<file path="src/rtl/uart_pkg.sv">
// Shared types and frame constants for the UART buffer transmitter.
// 8N1 framing: one start bit, DATA_BITS data bits LSB first, STOP_BITS stop bits.
package uart_pkg;

    typedef enum logic [2:0] {
        IDLE,
        FETCH,
        LATCH,
        START,
        DATA,
        STOP
    } state_t;

    localparam int CLKS_PER_BIT_DEF = 868;
    localparam int DATA_BITS        = 8;
    localparam int STOP_BITS        = 1;

endpackage

</file>
<file path="src/rtl/uart_baud_gen.sv">
// Bit-period counter: bit_end is high combinationally on the last cycle of each bit.
// Restarts from 0 whenever clear is high; holds while enable is low.
module uart_baud_gen #(
    parameter int CLKS_PER_BIT = 868
) (
    input  logic clk,
    input  logic rst,
    input  logic clear,
    input  logic enable,
    output logic bit_end
);

    localparam int CW = $clog2(CLKS_PER_BIT);

    logic [CW-1:0] cnt_q;
    logic [CW-1:0] cnt_d;

    assign bit_end = enable && (cnt_q == CW'(CLKS_PER_BIT - 1));

    always_comb begin
        cnt_d = cnt_q;
        if (clear) begin
            cnt_d = '0;
        end else if (enable) begin
            cnt_d = bit_end ? '0 : cnt_q + CW'(1);
        end
    end

    always_ff @(posedge clk) begin
        if (rst) begin
            cnt_q <= '0;
        end else begin
            cnt_q <= cnt_d;
        end
    end

endmodule

</file>
<file path="src/rtl/uart_tx_streamer.sv">
// Streams len bytes from an external 1-cycle-latency BRAM onto an 8N1 serial line.
// Two idle-high cycles of fetch overhead per byte; start is ignored while busy.
module uart_tx_streamer
    import uart_pkg::*;
#(
    parameter int CLKS_PER_BIT = CLKS_PER_BIT_DEF,
    parameter int ADDR_W       = 10
) (
    input  logic              CLK,
    input  logic              RST,
    input  logic              start,
    input  logic [ADDR_W-1:0] base_addr,
    input  logic [ADDR_W-1:0] len,
    output logic [ADDR_W-1:0] mem_addr,
    input  logic [31:0]       mem_rd,
    output logic              tx,
    output logic              busy,
    output logic              done
);

    state_t            state_q, state_d;
    logic [ADDR_W-1:0] ptr_q, ptr_d;
    logic [ADDR_W-1:0] cnt_q, cnt_d;
    logic [7:0]        shreg_q, shreg_d;
    logic [2:0]        bit_idx_q, bit_idx_d;
    logic              done_q, done_d;

    logic bit_end;
    logic baud_en;
    logic last_byte;
    logic last_data_bit;
    logic last_stop_bit;
    logic unused_hi;

    // Only the low byte of each buffer word is payload.
    assign unused_hi = ^mem_rd[31:8];

    assign baud_en       = (state_q == START) || (state_q == DATA) || (state_q == STOP);
    assign last_byte     = (cnt_q == ADDR_W'(1));
    assign last_data_bit = (bit_idx_q == 3'(DATA_BITS - 1));
    assign last_stop_bit = (bit_idx_q == 3'(STOP_BITS - 1));

    uart_baud_gen #(
        .CLKS_PER_BIT(CLKS_PER_BIT)
    ) u_baud (
        .clk    (CLK),
        .rst    (RST),
        .clear  (state_d != state_q),
        .enable (baud_en),
        .bit_end(bit_end)
    );

    always_ff @(posedge CLK) begin
        if (RST) begin
            state_q <= IDLE;
        end else begin
            state_q <= state_d;
        end
    end

    always_comb begin
        state_d = state_q;
        case (state_q)
            IDLE:    if (start && (len != '0)) state_d = FETCH;
            FETCH:   state_d = LATCH;
            LATCH:   state_d = START;
            START:   if (bit_end) state_d = DATA;
            DATA:    if (bit_end && last_data_bit) state_d = STOP;
            STOP:    if (bit_end && last_stop_bit) state_d = last_byte ? IDLE : FETCH;
            default: state_d = IDLE;
        endcase
    end

    always_comb begin
        tx   = 1'b1;
        busy = (state_q != IDLE);
        case (state_q)
            START:   tx = 1'b0;
            DATA:    tx = shreg_q[bit_idx_q];
            default: tx = 1'b1;
        endcase
    end

    always_comb begin
        ptr_d     = ptr_q;
        cnt_d     = cnt_q;
        shreg_d   = shreg_q;
        bit_idx_d = bit_idx_q;
        done_d    = 1'b0;
        case (state_q)
            IDLE: begin
                if (start) begin
                    if (len != '0) begin
                        ptr_d = base_addr;
                        cnt_d = len;
                    end else begin
                        done_d = 1'b1;
                    end
                end
            end
            LATCH: begin
                shreg_d   = mem_rd[7:0];
                bit_idx_d = '0;
            end
            DATA: begin
                if (bit_end) bit_idx_d = bit_idx_q + 3'd1;
            end
            STOP: begin
                if (bit_end) begin
                    if (last_stop_bit) begin
                        bit_idx_d = '0;
                        cnt_d     = cnt_q - ADDR_W'(1);
                        ptr_d     = ptr_q + ADDR_W'(1);
                        done_d    = last_byte;
                    end else begin
                        bit_idx_d = bit_idx_q + 3'd1;
                    end
                end
            end
            default: ;
        endcase
    end

    always_ff @(posedge CLK) begin
        if (RST) begin
            ptr_q     <= '0;
            cnt_q     <= '0;
            shreg_q   <= '0;
            bit_idx_q <= '0;
            done_q    <= 1'b0;
        end else begin
            ptr_q     <= ptr_d;
            cnt_q     <= cnt_d;
            shreg_q   <= shreg_d;
            bit_idx_q <= bit_idx_d;
            done_q    <= done_d;
        end
    end

    assign mem_addr = ptr_q;
    assign done     = done_q;

endmodule

</file>
<file path="config.mk">
export PLATFORM = ihp-sg13g2
export DESIGN_NAME = uart_tx_streamer
export DESIGN_NICKNAME = d
export VERILOG_FILES = /design/src/rtl/uart_pkg.sv /design/src/rtl/uart_baud_gen.sv /design/src/rtl/uart_tx_streamer.sv
export SDC_FILE = /design/constraint.sdc
export NUM_CORES = 1
export LEC_CHECK = 0
export BUFFER_PORTS_ARGS = -buffer_cell sg13g2_buf_1
export CAP_MARGIN = 15
export CORE_ASPECT_RATIO = 1.75
export CORE_MARGIN = 22
export CORE_UTILIZATION = 60
export DETAILED_ROUTE_END_ITERATION = 16
export PLACE_DENSITY = 0.88
export SETUP_SLACK_MARGIN = 0.2
export SLEW_MARGIN = 15
export SYNTH_ARGS = -nofsm -noshare
export SYNTH_HDL_FRONTEND = slang
export SYNTH_SLANG_ARGS = --single-unit
</file>
<file path="constraint.sdc">
create_clock -name CLK -period 3.1 [get_ports CLK]
set_input_delay 0.155 -clock CLK [delete_from_list [all_inputs] [get_ports CLK]]
set_output_delay 0.155 -clock CLK [all_outputs]
set_load 0.02 [all_outputs]
</file>
<file path="ihp-sg13g2_excerpts/config.mk">
# From ihp-sg13g2/config.mk (excerpt)
# A value set with ?= is a default, which the design's own settings replace.
export DONT_USE_CELLS += \
sg13g2_lgcp_1 \
sg13g2_sighold \
sg13g2_slgcp_1 \
sg13g2_dfrbp_2
export MIN_ROUTING_LAYER    ?= Metal2
export MAX_ROUTING_LAYER    ?= Metal5
</file>
<file path="ihp-sg13g2_excerpts/tech.lef">
# From ihp-sg13g2/lef/sg13g2_tech.lef (excerpt)
LAYER Metal2
  TYPE ROUTING ;
  DIRECTION VERTICAL ;
  PITCH 0.48 ;
  WIDTH 0.20 ;
END Metal2
LAYER Metal3
  TYPE ROUTING ;
  DIRECTION HORIZONTAL ;
  PITCH 0.42 ;
  WIDTH 0.20 ;
END Metal3
LAYER Metal4
  TYPE ROUTING ;
  DIRECTION VERTICAL ;
  PITCH 0.48 ;
  WIDTH 0.20 ;
END Metal4
LAYER Metal5
  TYPE ROUTING ;
  DIRECTION HORIZONTAL ;
  PITCH 0.42 ;
  WIDTH 0.20 ;
END Metal5
# From ihp-sg13g2/lef/sg13g2_stdcell.lef (excerpt)
SITE CoreSite
  CLASS CORE ;
  SIZE 0.48 BY 3.78 ;
END CoreSite
</file>
<file path="ihp-sg13g2_excerpts/setRC.tcl">
# From ihp-sg13g2/setRC.tcl (excerpt)
# Resistance in kohm and capacitance in pF, per um of wire. Final timing uses extracted values instead.
set_layer_rc -layer Metal2 -resistance 2.53519E-03 -capacitance 1.69121E-04
set_layer_rc -layer Metal3 -resistance 1.54329E-03 -capacitance 1.82832E-04
set_layer_rc -layer Metal4 -resistance 6.31424E-04 -capacitance 1.66454E-04
set_layer_rc -layer Metal5 -resistance 6.84051E-04 -capacitance 8.57431E-05
set_wire_rc -signal -resistance 2.07259E-03 -capacitance 1.73072E-04
set_wire_rc -clock -resistance 2.48603E-03 -capacitance 1.44812E-04
</file>
<file path="ihp-sg13g2_excerpts/cells.lib">
/* Parts of the Liberty data used for synthesis and timing (excerpt, values as in the source).
   Cells: for some kinds of gate, the type with the most total area after synthesis of run 1. It
   also covers part of the worst setup path after synthesis of run 1. Some of that path's arcs have
   their delay table, in full. Of an arc's conditions, only those that set its delay on the path are
   kept. Further tables are examples, with their first few index points only. Other cells,
   attributes and tables are omitted. */
/* ihp-sg13g2/lib/sg13g2_stdcell_typ_1p20V_25C.lib */
library (sg13g2_stdcell_typ_1p20V_25C) {
  delay_model : table_lookup;
  capacitive_load_unit (1,pf);
  leakage_power_unit : "1pW";
  time_unit : "1ns";
  voltage_unit : "1V";
  input_threshold_pct_fall : 50;
  input_threshold_pct_rise : 50;
  nom_temperature : 25;
  nom_voltage : 1.2;
  output_threshold_pct_fall : 50;
  output_threshold_pct_rise : 50;
  slew_lower_threshold_pct_fall : 20;
  slew_lower_threshold_pct_rise : 20;
  slew_upper_threshold_pct_fall : 80;
  slew_upper_threshold_pct_rise : 80;
  operating_conditions (sg13g2_stdcell_typ_1p20V_25C) {
    process : 1;
    temperature : 25;
    voltage : 1.2;
  }
  power_lut_template (POWER_7x7ds1) {
    variable_1 : input_transition_time;
    variable_2 : total_output_net_capacitance;
  }
  lu_table_template (TIMING_DELAY_7x7ds1) {
    variable_1 : input_net_transition;
    variable_2 : total_output_net_capacitance;
  }
  power_lut_template (passive_POWER_7x1ds1) {
    variable_1 : input_transition_time;
  }
  cell (sg13g2_a21oi_1) {
    area : 9.072;
    cell_leakage_power : 114.477;
    pin (Y) {
      direction : "output";
      function : "!((A1*A2)+B1)";
      internal_power () {
        related_pin : "B1";
        rise_power (POWER_7x7ds1) {
          index_1 ("0.0186, 0.0966");
          index_2 ("0.001, 0.0234, 0.039");
          values ( \
            "0.00220478, 0.00264468, 0.0026041", \
            "0.00214634, 0.00240001, 0.00244723" \
          );
        }
      }
    }
    pin (A1) {
      direction : "input";
      capacitance : 0.00301392;
      rise_capacitance : 0.00298592;
      fall_capacitance : 0.00304192;
    }
    pin (A2) {
      direction : "input";
      capacitance : 0.00304949;
      rise_capacitance : 0.00309582;
      fall_capacitance : 0.00300316;
    }
    pin (B1) {
      direction : "input";
      capacitance : 0.00287829;
      rise_capacitance : 0.0029488;
      fall_capacitance : 0.00280779;
    }
  }
  cell (sg13g2_a22oi_1) {
    area : 10.8486;
    pin (Y) {
      direction : "output";
      function : "!((A1*A2)+(B1*B2))";
      timing () {
        related_pin : "B2";
        timing_sense : negative_unate;
        timing_type : combinational;
        when : "(A1 * !A2)";
        cell_fall (TIMING_DELAY_7x7ds1) {
          index_1 ("0.0186, 0.0966, 0.174, 0.3294, 0.6408, 1.263, 2.5074");
          index_2 ("0.001, 0.0234, 0.039, 0.0648, 0.108, 0.18, 0.3");
          values ( \
            "0.0346027, 0.128508, 0.192537, 0.297978, 0.474808, 0.768829, 1.25867", \
            "0.0598503, 0.170419, 0.23514, 0.340913, 0.517417, 0.811947, 1.30177", \
            "0.0741788, 0.206527, 0.275347, 0.382694, 0.559502, 0.853616, 1.34394", \
            "0.0935818, 0.263053, 0.343488, 0.461037, 0.642365, 0.936887, 1.42612", \
            "0.1207, 0.346919, 0.449692, 0.590871, 0.795374, 1.10384, 1.59528", \
            "0.156251, 0.466003, 0.601299, 0.786018, 1.0386, 1.39681, 1.92503", \
            "0.202641, 0.623543, 0.812434, 1.06019, 1.39482, 1.84742, 2.47895" \
          );
        }
      }
    }
    pin (A1) {
      direction : "input";
      capacitance : 0.00310361;
      rise_capacitance : 0.00308057;
      fall_capacitance : 0.00312665;
    }
    pin (A2) {
      direction : "input";
      capacitance : 0.00309569;
      rise_capacitance : 0.00314706;
      fall_capacitance : 0.00304433;
    }
    pin (B1) {
      direction : "input";
      capacitance : 0.00303787;
      rise_capacitance : 0.00317505;
      fall_capacitance : 0.0029007;
    }
    pin (B2) {
      direction : "input";
      capacitance : 0.00301539;
      rise_capacitance : 0.00307879;
      fall_capacitance : 0.002952;
    }
  }
  cell (sg13g2_buf_4) {
    area : 14.5152;
    pin (X) {
      direction : "output";
      function : "A";
      timing () {
        related_pin : "A";
        timing_sense : positive_unate;
        timing_type : combinational;
        cell_fall (TIMING_DELAY_7x7ds1) {
          index_1 ("0.0186, 0.0966, 0.174, 0.3294, 0.6408, 1.263, 2.5074");
          index_2 ("0.001, 0.0936, 0.156, 0.2592, 0.432, 0.72, 1.2");
          values ( \
            "0.0624446, 0.126646, 0.162059, 0.219971, 0.3164, 0.47678, 0.744084", \
            "0.0998451, 0.165055, 0.200625, 0.258456, 0.354944, 0.515315, 0.782426", \
            "0.124525, 0.191821, 0.227359, 0.285247, 0.381483, 0.541902, 0.809068", \
            "0.159644, 0.231784, 0.267445, 0.325087, 0.421314, 0.581694, 0.848629", \
            "0.206049, 0.287523, 0.324136, 0.381138, 0.476863, 0.636349, 0.903047", \
            "0.260422, 0.356317, 0.393672, 0.451581, 0.546171, 0.704788, 0.970741", \
            "0.316414, 0.433542, 0.476436, 0.536923, 0.632485, 0.792146, 1.05667" \
          );
        }
      }
    }
    pin (A) {
      direction : "input";
      capacitance : 0.00370215;
      rise_capacitance : 0.0038592;
      fall_capacitance : 0.00354511;
    }
  }
  cell (sg13g2_dfrbpq_1) {
    area : 48.9888;
    cell_leakage_power : 510.516;
    pin (Q) {
      direction : "output";
      function : "IQ";
      timing () {
        related_pin : "CLK";
        timing_sense : non_unate;
        timing_type : rising_edge;
        cell_fall (TIMING_DELAY_7x7ds1) {
          index_1 ("0.0186, 0.0966, 0.174, 0.3294, 0.6408, 1.263, 2.5074");
          index_2 ("0.001, 0.0234, 0.039, 0.0648, 0.108, 0.18, 0.3");
          values ( \
            "0.154285, 0.209118, 0.243731, 0.300859, 0.396453, 0.555453, 0.820278", \
            "0.191894, 0.246853, 0.281603, 0.338701, 0.434144, 0.593605, 0.857955", \
            "0.217177, 0.272107, 0.306819, 0.363899, 0.459339, 0.618299, 0.883161", \
            "0.253708, 0.308658, 0.343414, 0.400468, 0.495945, 0.654813, 0.919667", \
            "0.304544, 0.359502, 0.394272, 0.451322, 0.546755, 0.705678, 0.97054", \
            "0.373717, 0.428682, 0.463415, 0.520528, 0.615938, 0.774976, 1.03977", \
            "0.460282, 0.51517, 0.549932, 0.607023, 0.702482, 0.861511, 1.12629" \
          );
        }
      }
    }
    pin (CLK) {
      direction : "input";
      capacitance : 0.00276968;
      rise_capacitance : 0.00296935;
      fall_capacitance : 0.00253673;
      internal_power () {
        rise_power (passive_POWER_7x1ds1) {
          index_1 ("0.0186, 0.0966, 0.174");
          values ( \
            "0.0110468, 0.0106605, 0.0106869" \
          );
        }
      }
    }
    pin (D) {
      direction : "input";
      capacitance : 0.00141962;
      rise_capacitance : 0.00140953;
      fall_capacitance : 0.00142972;
    }
    pin (RESET_B) {
      direction : "input";
      capacitance : 0.00508666;
      rise_capacitance : 0.00509659;
      fall_capacitance : 0.00507838;
    }
    ff (IQ,IQN) {
      clear : "RESET_B'";
      clocked_on : "CLK";
      next_state : "D";
    }
  }
  cell (sg13g2_nor2_1) {
    area : 7.2576;
    cell_leakage_power : 82.9235;
    pin (Y) {
      direction : "output";
      function : "!(A+B)";
    }
    pin (A) {
      direction : "input";
      capacitance : 0.00304068;
      rise_capacitance : 0.00301218;
      fall_capacitance : 0.00306918;
    }
    pin (B) {
      direction : "input";
      capacitance : 0.00291906;
      rise_capacitance : 0.00299277;
      fall_capacitance : 0.00284534;
    }
  }
}
</file>
Word-level counts from Yosys, hierarchy flattened --
Index checks and enable logic that the tools add are counted.
Cells by class: multiplexer cells 29, reductions and logical operators 15, add/subtract/negate cells 4, eq/ne operators 14, magnitude comparators 1
Operator list (count):
- two-way mux 10 bit | 9
- case mux 10 bit (2 select lines) | 2
- two-way mux 3 bit | 7
- adder 10 x 1 -> 10 bit, second input constant | 2
- case mux 3 bit (6 select lines) | 1
- equality test 10 x 1 -> 1 bit, second input constant | 1
- equality test 10 bit, second input constant | 1
- != test 2 bit, second input constant | 5
- nonzero test 10 bit | 1
- subtractor 10 x 1 -> 10 bit, second input constant | 1
- equality test 3 bit, second input constant | 3
- case mux 3 bit (3 select lines) | 1
- equality test 3 x 2 -> 1 bit, second input constant | 2
- logical NOT 3 bit | 2
- two-way mux 1 bit | 6
- nonzero test 3 bit | 2
- AND reduction 5 bit | 1
- logical AND 1 bit | 4
- less-than comparator 3 x 4 -> 1 bit, second input constant | 1
- case mux 1 bit (2 select lines) | 2
- adder 3 x 1 -> 3 bit, second input constant | 1
- binary-select mux 1 bit (select 3 bit) | 1
- equality test 3 x 1 -> 1 bit, second input constant | 1
- != test 3 bit | 1
- 4 further kinds | 5
Storage, ports and cells: bits of input ports 55, flip-flop bits (word level) 45, logic and storage cells 70

Longest topological paths before layout --
Gate-level depths: netlist of run 1.
depth after elaboration 9, mapped depth 8

Modules after synthesis --
A second synthesis of run 1 with hierarchy kept.
Unflattened totals: cells, all modules 338, area, all modules 5013.0 um2
Modules (own cells, without submodules):
- uart_tx_streamer | times used 1, area each 4091.2 um2, seq. area each 1714.6 um2, cells an instance 284
- uart_baud_gen | times used 1, area each 921.7 um2, seq. area each 489.9 um2, cells an instance 54

Least setup slack after synthesis of run 1 --
Ideal clock, no wire load.
path type register to register, from reg u_baud.cnt_q[2], to reg ptr_q[0] (netlist: mem_addr[0]), clock period less this slack 1.164 ns, cell stages (with the launch flop) 8, arrival time 1.040 ns, library setup time 0.124 ns, path slack 1.936 ns, buffers on the path 2, cell sequence dfrbpq_1 > or4_2 > nor3_2 > a22oi_1 > buf_4 > buf_8 > or3_1 > a21oi_2
On the way: word-level cells in the longest chain between the ends 4
RTL lines:
- start: declaration | line uart_baud_gen.sv:15 | logic [CW-1:0] cnt_q;
- start signal: assignment | line uart_baud_gen.sv:33 | cnt_q <= cnt_d;
- equality test 10 bit | line uart_baud_gen.sv:18 | assign bit_end = enable && (cnt_q == CW'(CLKS_PER_BIT - 1));
- logical AND 1 bit | line uart_baud_gen.sv:18
- != test 2 bit (no line)
- AND reduction 5 bit (no line)
- end signal: assignment | line uart_tx_streamer.sv:132 | ptr_q <= ptr_d;
- end: declaration | line uart_tx_streamer.sv:22 | logic [ADDR_W-1:0] ptr_q, ptr_d;
Every way passes these cells. A chain may end at the register's enable or synchronous reset.

Final worst setup path of run 1 --
from reg state_q[1], to reg cnt_q[5]
On the way: word-level cells in the longest chain between the ends 6, elaborated cells between the ends (all ways) 14
RTL lines:
- start: declaration | line uart_tx_streamer.sv:21 | state_t state_q, state_d;
- start signal: assignment | line uart_tx_streamer.sv:57 | state_q <= state_d;
- equality test 3 x 2 -> 1 bit / equality test 3 bit (equally long branches) | line uart_tx_streamer.sv:38 | assign baud_en = (state_q == START) || (state_q == DATA) || (state_q == STOP);
- logical OR 1 bit (2 in a row) | line uart_tx_streamer.sv:38
- logical AND 1 bit | line uart_baud_gen.sv:18
- != test 2 bit (no line)
- AND reduction 5 bit (no line)
- end signal: assignment | line uart_tx_streamer.sv:133 | cnt_q <= cnt_d;
- end: declaration | line uart_tx_streamer.sv:23 | logic [ADDR_W-1:0] cnt_q, cnt_d;
Parallel ways exist; a longest one is shown, timed or not.

Use of the excerpt's cells after synthesis of run 1 --
Cells by type:
- dfrbpq_1 | count 45, area of all instances 2204.5 um2
- a21oi_1 | count 38, area of all instances 344.7 um2
- nor2_1 | count 38, area of all instances 275.8 um2
- a22oi_1 | count 12, area of all instances 130.2 um2
- buf_4 | count 3, area of all instances 43.5 um2
- types not in the excerpt (32) | count 209, area of all instances 2202.7 um2
- total | count 345, area of all instances 5201.4 um2

Worst setup path after synthesis of run 1, arc by arc --
Ideal clock, no wire load.
Start of the path: path type register to register, clock arrival at the launching flip-flop 0.0000 ns
Arcs:
- dfrbpq_1 | arc CLK -> Q, edges rise -> fall, slew at the input 0.0000 ns, load 0.0248 pF, cell delay 0.2032 ns, arrival at the output 0.2032 ns
- or4_2 | arc A -> X, edges fall -> fall, slew at the input 0.0828 ns, load 0.0136 pF, cell delay 0.2823 ns, arrival at the output 0.4855 ns
- nor3_2 | arc C -> Y, edges fall -> rise, slew at the input 0.0700 ns, load 0.0062 pF, cell delay 0.0858 ns, arrival at the output 0.5713 ns
- a22oi_1 | arc B2 -> Y, edges rise -> fall, slew at the input 0.0878 ns, load 0.0036 pF, cell delay 0.0694 ns, arrival at the output 0.6407 ns
- buf_4 | arc A -> X, edges fall -> fall, slew at the input 0.0704 ns, load 0.0302 pF, cell delay 0.1077 ns, arrival at the output 0.7484 ns
- buf_8 | arc A -> X, edges fall -> fall, slew at the input 0.0391 ns, load 0.0282 pF, cell delay 0.0824 ns, arrival at the output 0.8309 ns
- or3_1 | arc B -> X, edges fall -> fall, slew at the input 0.0268 ns, load 0.0060 pF, cell delay 0.1478 ns, arrival at the output 0.9786 ns
- a21oi_2 | arc A2 -> Y, edges fall -> rise, slew at the input 0.0437 ns, load 0.0014 pF, cell delay 0.0611 ns, arrival at the output 1.0397 ns
At the end point: arrival time 1.0397 ns, data required time 2.9756 ns, path slack 1.9359 ns

==> results.ini, run 1 <==
[status]
outcome = complete, no violations

[detailed_routing]
post_drt_wl_per_cell_um = 22.5
drtPass1Iterations = 4
drc = 0
drt_iter0_drc = 221
routed_via_density = 6.13
wl_um = 10100
vias = 2741
ant_nets = 0

[clock_network]
clk_pin_slew_ns = 0.05
cts_resized = 0
numCtsBuffers = 9
clockBufferDepth = 2
postCtsSetupBuffers = 0
cts-root-buf = buf_4
htreeDepth = 3
clk_latency_ns = 0.23
cts_tree = built
cts_sinks = 45
hold_buffers = 0

[pwr]
peakVddDrop_mv = 2.05
leakagePower_uw = 0.182
power_density_nw_per_um2 = 204
p_total_uw = 1210

[global_route]
grt_usage_pct = 7.47
antenna_found_initial = 0
grt_pass1_wl_um = 15900
gr-total-overflow = 0
grt_pass1_vias = 2644
grt_start_max_net_pins = 9

[floorplanning]
row_count = 32
die_h_um = 167
taps = 0
initial_core_util_pct = 61.4
die_w_um = 114
ioPinCount = 68
die-area_sq_um = 19100
fp.coreArea_sq_um = 8480

[yosys]
synth.distinct_cells = 37
ys_warn_count = 1
synth_top_area_cell = dfrbpq_1
syn_area_sq_um = 5200
synthCells = 345
synth_top_area_share_pct = 42.4
ys_seq_area_share_pct = 42.4
synth_ff_type = dfrbpq_1
avgSynthCellArea_sq_um = 15.1
ys_top_cells_by_area = dfrbpq_1, a21oi_1, nor2_1
synth-seq-cells = 45

[layout]
nNetsFinal = 501
design_area_sq_um = 5910
antenna_cells = 0
mostFrequentLayoutCell = buf_1
multi_input_area_sq_um = 2710
final_cell_mix = buf_1, dfrbpq_1, tiehi
fillers = 429
area.growth.synth_to_final_pct = 13.6
drive_gt1_share_pct = 5.59
regArea_sq_um = 2200
final_core_util_pct = 69.7

[placed_design]
portBuffers = 43
gp_congestion = 0.489
placed_area_sq_um = 5760
dpl.hpwl_um = 8100

[setup_path]
end_kind = register
rr_endpoint = cnt_q[5]$_SDFFE_PP0P_
worstPathMaxFanout = 8
cp-startpoint = state_q[1]$_SDFF_PP0_
crit_type = reg -> reg
rrSetupSlack_ns = 1.50
worstSetupStartpointType = register
critical_path_arrival_ns = 1.71
worstSetupEndpoint = cnt_q[5]$_SDFFE_PP0P_
rr_worst_depth = 8
critPathRequiredTime_ns = 3.21
worstReg2RegStart = state_q[1]$_SDFF_PP0_

[worst_hold_path]
worst_hold_path_type = in -> reg

[timing]
timing.fmax_mhz = 625
drv_fanout = 0
final.setup_skew_ns = 0.00716
fin_crit_ns = 1.60
maxSlewHeadroom_pct = 88.3
rsz0062_at_grt = false
fin_crit_sh_pct = 51.6
fin_tns_setup_ns = 0
tightest_slew_ns = 0.293
hold_violations = 0
maxSlewViolCount = 0
setup_viol = 0

[flow_run]
max-cap-violations = 0

## flip-flops by register name, summed over array words and instances (netlist names)
| signal | flops |
|---|---|
| state_q | 3 |
| u_baud.cnt_q | 10 |
| cnt_q | 10 |
| bit_idx_q | 3 |
| mem_addr | 10 |
| done | 1 |
| shreg_q | 8 |
## cell families (layout without fill, tap and decap cells)
family	after synthesis	count (layout)	share of synthesized area (%)
simple gates	166	166	30.3
mux	3	3	1.81
other cells	1	45	0.140
compound gates	92	92	17.6
buf+inv	30	88	5.48
flops	45	45	42.4
xor+xnor	8	8	2.23
## final cells by class
class | instances | area share [%]
Tie cell | 45 | 5.52
Clock inverter | 3 | 0.276
Inverter | 13 | 1.20
Sequential cell | 45 | 37.3
Clock buffer | 9 | 2.21
Timing Repair Buffer | 63 | 7.73
Multi-Input combinational cell | 269 | 45.8
## routing by layer
metal	wire length, um	track usage (%)	vias to the layer above
Metal1	-	-	1413
Metal2	5780	21.5	1211
Metal3	3540	8.93	117
Metal4	731	0.887	0
Metal5	0	0	-
## synthesized netlist by cell type, types with 2 or more instances
cell / n
nand2b_1: 9
nor2_1: 38
o21ai_1: 28
nor3_1: 7
a22oi_1: 12
or3_1: 2
nand3_1: 12
dfrbpq_1: 45
a21oi_1: 38
nor2b_2: 2
inv_1: 13
nor2b_1: 7
nor3_2: 4
a221oi_1: 4
nand2_1: 32
buf_2: 2
nor4_2: 6
and2_1: 10
nand3b_1: 5
a21o_1: 8
and3_1: 4
a21oi_2: 2
mux4_1: 2
xor2_1: 7
buf_8: 4
nor4_1: 4
buf_1: 8
nand4_1: 8
buf_4: 3
or2_1: 12
## where the power goes
| group | switching, uW | internal, uW |
|---|---|---|
| Sequential | 14.8 | 818 |
| Combinational | 83.3 | 50.3 |
| Clock | 131 | 110 |
| Total | 229 | 978 |
## worst min-delay path by stage
stage	start	to	slack [ns]	cells past startpoint
final	mem_rd[6]	shreg_q[6]$_SDFFE_PP0P_	0.1	3
after global routing	mem_rd[7]	shreg_q[7]$_SDFFE_PP0P_	0.08	3
after CTS	mem_rd[2]	shreg_q[2]$_SDFFE_PP0P_	0.08	3
after detailed placement	shreg_q[2]$_SDFFE_PP0P_	shreg_q[2]$_SDFFE_PP0P_	0.29	2
after global placement	shreg_q[3]$_SDFFE_PP0P_	shreg_q[3]$_SDFFE_PP0P_	0.29	2
after floorplan	mem_rd[0]	shreg_q[0]$_SDFFE_PP0P_	0.26	2
## worst max-delay path: stages, from the launching register on
cell and delay, ns:
dfrbpq_1 0.19, buf_1 0.15, nand2b_2 0.22, nor3_2 0.14, a22oi_1 0.20, buf_1 0.19, buf_1 0.16, o21ai_1 0.14
a21oi_1 0.09
## metrics by stage
stage	hold WS [ns]	worst slack (ns)	cells
4_1_cts	0.0810	1.51	447
3_3_place_gp	0.286	1.38	435
3_5_place_dp	0.292	1.36	435
6_report	0.0966	1.50	447
2_1_floorplan	0.261	1.94	389
5_1_grt	0.0775	1.38	447
Power figures use the tool's default switching activity.
==> inputs of run 2 (changes only) <==
CORE_UTILIZATION = 50   (was 60)
PLACE_DENSITY = 0.79   (was 0.88)
clock period = 1.36 ns   (was 3.1 ns; I/O delays follow)
==> run 2 against run 1 <==
  * Power rose by 140%
  * Count of clock-buffer cells in the layout rose by 4
  * Utilization fell by 3.0 points
  * Register-to-register slack got worse by 1.4 ns
  * Wire length rose by 13%
  * Sequential cell count did not move
  * First-iteration DRC count rose by 9.0%
  * Critical path depth fell by 1
  * Largest cell class unchanged
  * Cell area rose by 15%
  * Largest power group unchanged
==> results.ini, run 2 (synthesis results as in run 1) <==
[status]
outcome = complete, no violations

[setup_path]
end_kind = register
cp-startpoint = u_baud.cnt_q[9]$_SDFFE_PP0P_
worstPathMaxFanout = 7  ; -1
rrSetupSlack_ns = 0.13  ; -1.37 ns
crit_type = reg -> reg
worstReg2RegStart = u_baud.cnt_q[9]$_SDFFE_PP0P_
critical_path_arrival_ns = 1.35  ; -0.36 ns
worstSetupStartpointType = register
critPathRequiredTime_ns = 1.47  ; -1.74 ns

[placed_design]
dp_slack_ns = 0.0700  ; -1.29 ns
portBuffers = 43  ; unchanged
gp_congestion = 0.499  ; +2.0%
dpl.hpwl_um = 8440  ; +4.3%

[detailed_routing]
post_drt_wl_per_cell_um = 22.1  ; -1.9%
routed_via_density = 5.94  ; -3.1%
drt_iter0_drc = 241  ; +9.0%
vias = 3065  ; +12%
drc = 0  ; unchanged
metal3_length_um = 3850  ; +8.7%
route.metal4.wl_um = 922  ; +26%
wl_um = 11400  ; +13%
drtPass1Iterations = 4  ; unchanged
ant_nets = 0  ; unchanged
metal2_length_um = 6610  ; +14%

[timing]
setup_viol = 0  ; unchanged
final.setup_skew_ns = 0.00987  ; +0.00271 ns
fin_tns_setup_ns = 0  ; unchanged
maxSlewHeadroom_pct = 90.0  ; +1.7 points
fin_ws_ns = 0.125  ; -1.37 ns
timing.fmax_mhz = 810  ; +30%
fin_crit_sh_pct = 90.8  ; +39 points
hold_ws_ns = 0.0209  ; -0.0757 ns
rsz0062_at_grt = true
hold_violations = 0  ; unchanged
maxSlewViolCount = 0  ; unchanged
fin_crit_ns = 1.23  ; -0.365 ns
drv_fanout = 0  ; unchanged
tightest_slew_ns = 0.251  ; -0.0421 ns

[worst_hold_path]
hp-start = mem_rd[7]
worst_hold_path_type = in -> reg

[clock_network]
cts_sinks = 45  ; unchanged
clockBufferDepth = 2  ; unchanged
cts-root-buf = buf_4
clk_pin_slew_ns = 0.05  ; about the same
htreeDepth = 3  ; unchanged
clk_latency_ns = 0.24  ; about the same
cts_tree = built
numCtsBuffers = 9  ; unchanged

[floorplanning]
die_h_um = 179  ; +7.0%
ioPinCount = 68  ; unchanged
row_count = 35  ; +9.4%
taps = 0  ; unchanged
die-area_sq_um = 21700  ; +13%
die_w_um = 121  ; +5.9%
fp.coreArea_sq_um = 10200  ; +20%
initial_core_util_pct = 51.2  ; -10 points

[layout]
multi_input_area_sq_um = 2770  ; +2.3%
antenna_cells = 0  ; unchanged
regArea_sq_um = 2220  ; +0.74%
area.growth.synth_to_final_pct = 30.4
fillers = 493  ; +15%
final_cell_mix = buf_1, tiehi, nor2_1, dfrbpq_1, a21oi_1
drive_gt1_share_pct = 15.3  ; +9.7 points
mostFrequentLayoutCell = buf_1
nNetsFinal = 566  ; +13%

[pwr]
leakagePower_uw = 0.252  ; +39%
power.internal_uw = 2320  ; +140%
power_frac_comb_pct = 13.5  ; +2.4 points
netSwitchingFraction_pct = 19.6  ; +0.62 points
power_density_nw_per_um2 = 426  ; +110%
p_total_uw = 2890  ; +140%
peakVddDrop_mv = 2.48  ; +21%
p_seq_share_pct = 65.6  ; -3.4 points
p_sw_uw = 566  ; +150%
p_clk_share_pct = 20.9  ; +1.0 points

[global_route]
gr-total-overflow = 0  ; unchanged
antenna_found_initial = 0  ; unchanged
grt_start_max_net_pins = 9  ; unchanged
grt_pass1_vias = 2730  ; +3.3%
grt_pass1_wl_um = 17200  ; +8.0%
grt_usage_pct = 7.25  ; -0.22 points

[flow_run]
max-cap-violations = 0  ; unchanged

==> run 2: repair_timing <==
item,CTS,global route
setup endpoints to repair,36,45
setup buffers,18,14
pin swaps,28,44
gates cloned,0,0
endpoints found under the hold margin,6,1
hold buffers,6,1
gates resized for setup,26,24
==> run 2: path summary, 6_finish.rpt <==
| check | to | cells past startpoint |
|---|---|---|
| max | mem_addr[0]$_SDFFE_PP0P_ | 7 |
| min | shreg_q[7]$_SDFFE_PP0P_ | 3 |
| max reg2reg | mem_addr[0]$_SDFFE_PP0P_ | 7 |
| min reg2reg | shreg_q[0]$_SDFFE_PP0P_ | 2 |
==> run 2: cell type report <==
cell class / count / share of cell area [%]
Timing Repair Buffer: 128 / 18.0
Multi-Input combinational cell: 269 / 40.8
Inverter: 13 / 1.04
Clock inverter: 3 / 0.241
Sequential cell: 45 / 32.7
Tie cell: 45 / 4.82
Clock buffer: 13 / 2.35
==> run 2: critical path: stages, from the launching register on <==
cell	delay, ns
dfrbpq_2	0.22
and4_1	0.20
and3_1	0.15
a22oi_1	0.12
buf_8	0.13
buf_1	0.07
o21ai_1	0.13
a21oi_2	0.08
==> run 2: power by group through the flow <==
stage          combinational [uW]  sequential, uW  clock [uW]
5_1_grt                       428            1900         670
2_1_floorplan                 219            1930           0
3_5_place_dp                  330            1920           0
4_1_cts                       367            1890         614
6_report                      391            1900         605
3_3_place_gp                  324            1920           0
==> run 2: metal layers <==
metal   GRT usage, %  share of wire, %
Metal5             0                 0
Metal4             0               8.1
Metal3          8.40                34
Metal2          22.4                58
==> run 2: per-stage QoR <==
stage	std cells	utilization (%)	cell area, sq um
finish	516	66.8	6780
CTS	501	64.3	6530
floorplan	389	-	5520
global route	516	66.8	6780
global placement	461	59.1	6000
detailed placement	461	59.1	6000
==> inputs of run 3 (changes only) <==
SYNTH_HIERARCHICAL = 1   (was unset)
==> run 3 against run 2 <==
  * The run now ends with negative setup slack unresolved
  * Synthesized area is 3.6% lower
  * Utilization up 1.8 points
  * Power is 0.50% lower
  * Highest routed layer unchanged
==> results.ini, run 3 <==
[status]
outcome = complete, but fails checks
violations = negative setup slack

[pwr]
power_density_nw_per_um2 = 433  ; +1.7%
p_total_uw = 2880  ; -0.50%
p_seq_share_pct = 66.1  ; +0.5 points
leakagePower_uw = 0.226  ; -10%
p_sw_uw = 563  ; -0.55%
p_clk_share_pct = 20.7  ; -0.2 points
power.internal_uw = 2310  ; -0.49%
netSwitchingFraction_pct = 19.6  ; about the same
peakVddDrop_mv = 6.03  ; +140%
power_frac_comb_pct = 13.1  ; -0.4 points

[layout]
drive_gt1_share_pct = 13.3  ; -2.0 points
antenna_cells = 0  ; unchanged
mostFrequentLayoutCell = buf_1
nNetsFinal = 553  ; -2.3%
area.growth.synth_to_final_pct = 32.4
final_cells = 503  ; -2.5%
final_cell_mix = buf_1, tiehi, dfrbpq_1

[setup_path]
worstReg2RegStart = state_q[2]$_SDFF_PP0_
worstSetupEndpoint = mem_addr[5]$_SDFFE_PP0P_
rr_worst_depth = 13  ; +6
end_kind = register
worstSetupStartpointType = register
rr_endpoint = mem_addr[5]$_SDFFE_PP0P_
critPathRequiredTime_ns = 1.47  ; about the same
cp-startpoint = state_q[2]$_SDFF_PP0_
rrSetupSlack_ns = -0.33  ; -0.46 ns
critical_path_arrival_ns = 1.80  ; +0.45 ns
worstPathMaxFanout = 8  ; +1
crit_type = reg -> reg

[clock_network]
clk_latency_ns = 0.24  ; about the same
numCtsBuffers = 9  ; unchanged
cts_tree = built
clockBufferDepth = 2  ; unchanged
cts-root-buf = buf_4
htreeDepth = 3  ; unchanged
cts_sinks = 45  ; unchanged
clk_pin_slew_ns = 0.05  ; about the same

[floorplanning]
initial_core_util_pct = 51.8  ; +0.56 points
ioPinCount = 68  ; unchanged
die_h_um = 176  ; -1.4%
die_w_um = 120  ; -1.2%
fp.coreArea_sq_um = 9690  ; -4.7%
row_count = 34  ; -2.9%
taps = 0  ; unchanged
die-area_sq_um = 21100  ; -2.5%

[timing]
hold_violations = 0  ; unchanged
fin_crit_ns = 1.69  ; +0.457 ns
tightest_slew_ns = 0.226  ; -0.0256 ns
fin_tns_setup_ns = -9.35  ; -9.35 ns
final.setup_skew_ns = 0.00451  ; -0.00536 ns
timing.fmax_mhz = 591  ; -27%
maxSlewHeadroom_pct = 91.0  ; +1.0 points
hold_ws_ns = 0.00500  ; -0.0159 ns
fin_crit_sh_pct = 124  ; +34 points
drv_fanout = 0  ; unchanged
rsz0062_at_grt = true
maxSlewViolCount = 0  ; unchanged
setup_viol = 35  ; +35
fin_ws_ns = -0.331  ; -0.457 ns

[yosys]
synth_top_area_cell = dfrbpq_1
synth.distinct_cells = 35  ; -5.4%
ys_warn_count = 4  ; +3
ys_seq_area_share_pct = 44.0  ; +1.6 points
synth_ff_type = dfrbpq_1
ys_top_cells_by_area = dfrbpq_1, a21oi_1, o21ai_1
synth-seq-cells = 45  ; unchanged
synth_top_area_share_pct = 44.0  ; +1.6 points
syn_area_sq_um = 5010  ; -3.6%
synth_most_common_cell = dfrbpq_1
synth_common_cells = dfrbpq_1, a21oi_1, nand2_1, o21ai_1, nor2_1
avgSynthCellArea_sq_um = 14.8  ; -1.6%
synthCells = 338  ; -2.0%

[placed_design]
dpl.hpwl_um = 8240  ; -2.4%
dp_slack_ns = -0.236  ; -0.306 ns
dp.cells = 460  ; -0.22%
portBuffers = 43  ; unchanged
gp_congestion = 0.496  ; -0.44%

[flow_run]
max-cap-violations = 0  ; unchanged

[global_route]
grt_pass1_wl_um = 17400  ; +1.3%
gr-total-overflow = 0  ; unchanged
antenna_found_initial = 0  ; unchanged
grt_start_max_net_pins = 9  ; unchanged
grt_usage_pct = 7.42  ; +0.17 points
grt_pass1_vias = 2699  ; -1.1%

[detailed_routing]
ant_nets = 0  ; unchanged
metal2_length_um = 6540  ; -1.1%
routed.top_layer = Metal4
wl_um = 11200  ; -2.0%
route.metal4.wl_um = 813  ; -12%
drc = 0  ; unchanged
post_drt_wl_per_cell_um = 22.2  ; +0.57%
vias = 2930  ; -4.4%
drtPass1Iterations = 4  ; unchanged
metal3_length_um = 3810  ; -1.1%
drt_iter0_drc = 225  ; -6.6%
routed_via_density = 5.83  ; -1.9%

[worst_hold_path]
worst_hold_path_type = in -> reg

[run 3: changes by cell type after synthesis, sizes merged, moves of 3 or more]
cell and delta:
nor3 +3, and2 +8, xnor2 +4, a21o -5, xor2 -3, and3 -3, nor2 -6, a22oi -6
nand2b -5, buf +6, inv -3, o21ai +6, nor2b -4
[run 3: worst min-delay path by stage]
stage | from | endpoint | slack, ns | cells past startpoint
floorplan | mem_rd[0] | shreg_q[0]$_SDFFE_PP0P_ | 0.17 | 2
global placement | mem_rd[1] | shreg_q[1]$_SDFFE_PP0P_ | 0.23 | 3
detailed placement | mem_rd[1] | shreg_q[1]$_SDFFE_PP0P_ | 0.24 | 3
CTS | mem_rd[7] | shreg_q[7]$_SDFFE_PP0P_ | 0.0008 | 3
global route | mem_rd[7] | shreg_q[7]$_SDFFE_PP0P_ | 0.002 | 3
finish | mem_rd[7] | shreg_q[7]$_SDFFE_PP0P_ | 0.005 | 3
[run 3: layer usage]
layer,global-route usage [%],vias to the layer above
Metal2,22.3,1295
Metal5,0,-
Metal3,8.66,130
Metal1,-,1505
Metal4,0.493,0
[run 3: worst max-delay path, cell delays in order, from the launching register on]
cell	delay, ns
dfrbpq_2	0.20
nor2b_2	0.11
or2_1	0.10
nand3_1	0.08
or2_2	0.16
nor2_2	0.08
buf_1	0.09
nand2b_1	0.09
nor4_2	0.15
buf_2	0.13
a21oi_2	0.06
buf_8	0.11
or2_2	0.13
a21oi_2	0.07
[run 3: power by group through the flow]
stage                     combinational (uW)  sequential (uW)  clock [uW]
after global routing                     416             1910         652
after detailed placement                 319             1920           0
after floorplan                          217             1920           0
after CTS                                353             1900         609
after global placement                   313             1920           0
final                                    378             1900         597
[run 3: cells by family after synthesis]
kind of cell / after synthesis / share of synthesized area (%)
buffers and inverters: 33 / 5.57
AOI/OAI and AO/OA: 89 / 17.1
and+or+nand+nor: 157 / 28.6
muxes: 3 / 1.88
other: 2 / 0.290
DFF: 45 / 44.0
xor gates and xnor gates: 9 / 2.61
[run 3: repair_timing]
item	in CTS	in global routing
setup endpoints to repair	47	47
resized for setup	26	13
hold buffers	6	1
setup buffers	14	6
endpoints found under the hold margin	6	1
gates cloned	0	0
pin swaps	24	18
[run 3: final cells by class]
type	count	area [sq um]
clock buffer	13	160
clock inverter	3	16.3
fill	483	3050
inverter	10	56.2
multi-input combinational	258	2620
sequential	45	2210
tie	45	327
timing repair buffer	129	1250
[run 3: per-stage QoR]
stage | util, % | cell area (sq um)
after floorplan | - | 5410
after global placement | 61.7 | 5970
after detailed placement | 61.7 | 5970
after CTS | 67.2 | 6510
after global routing | 68.5 | 6640
final | 68.5 | 6640
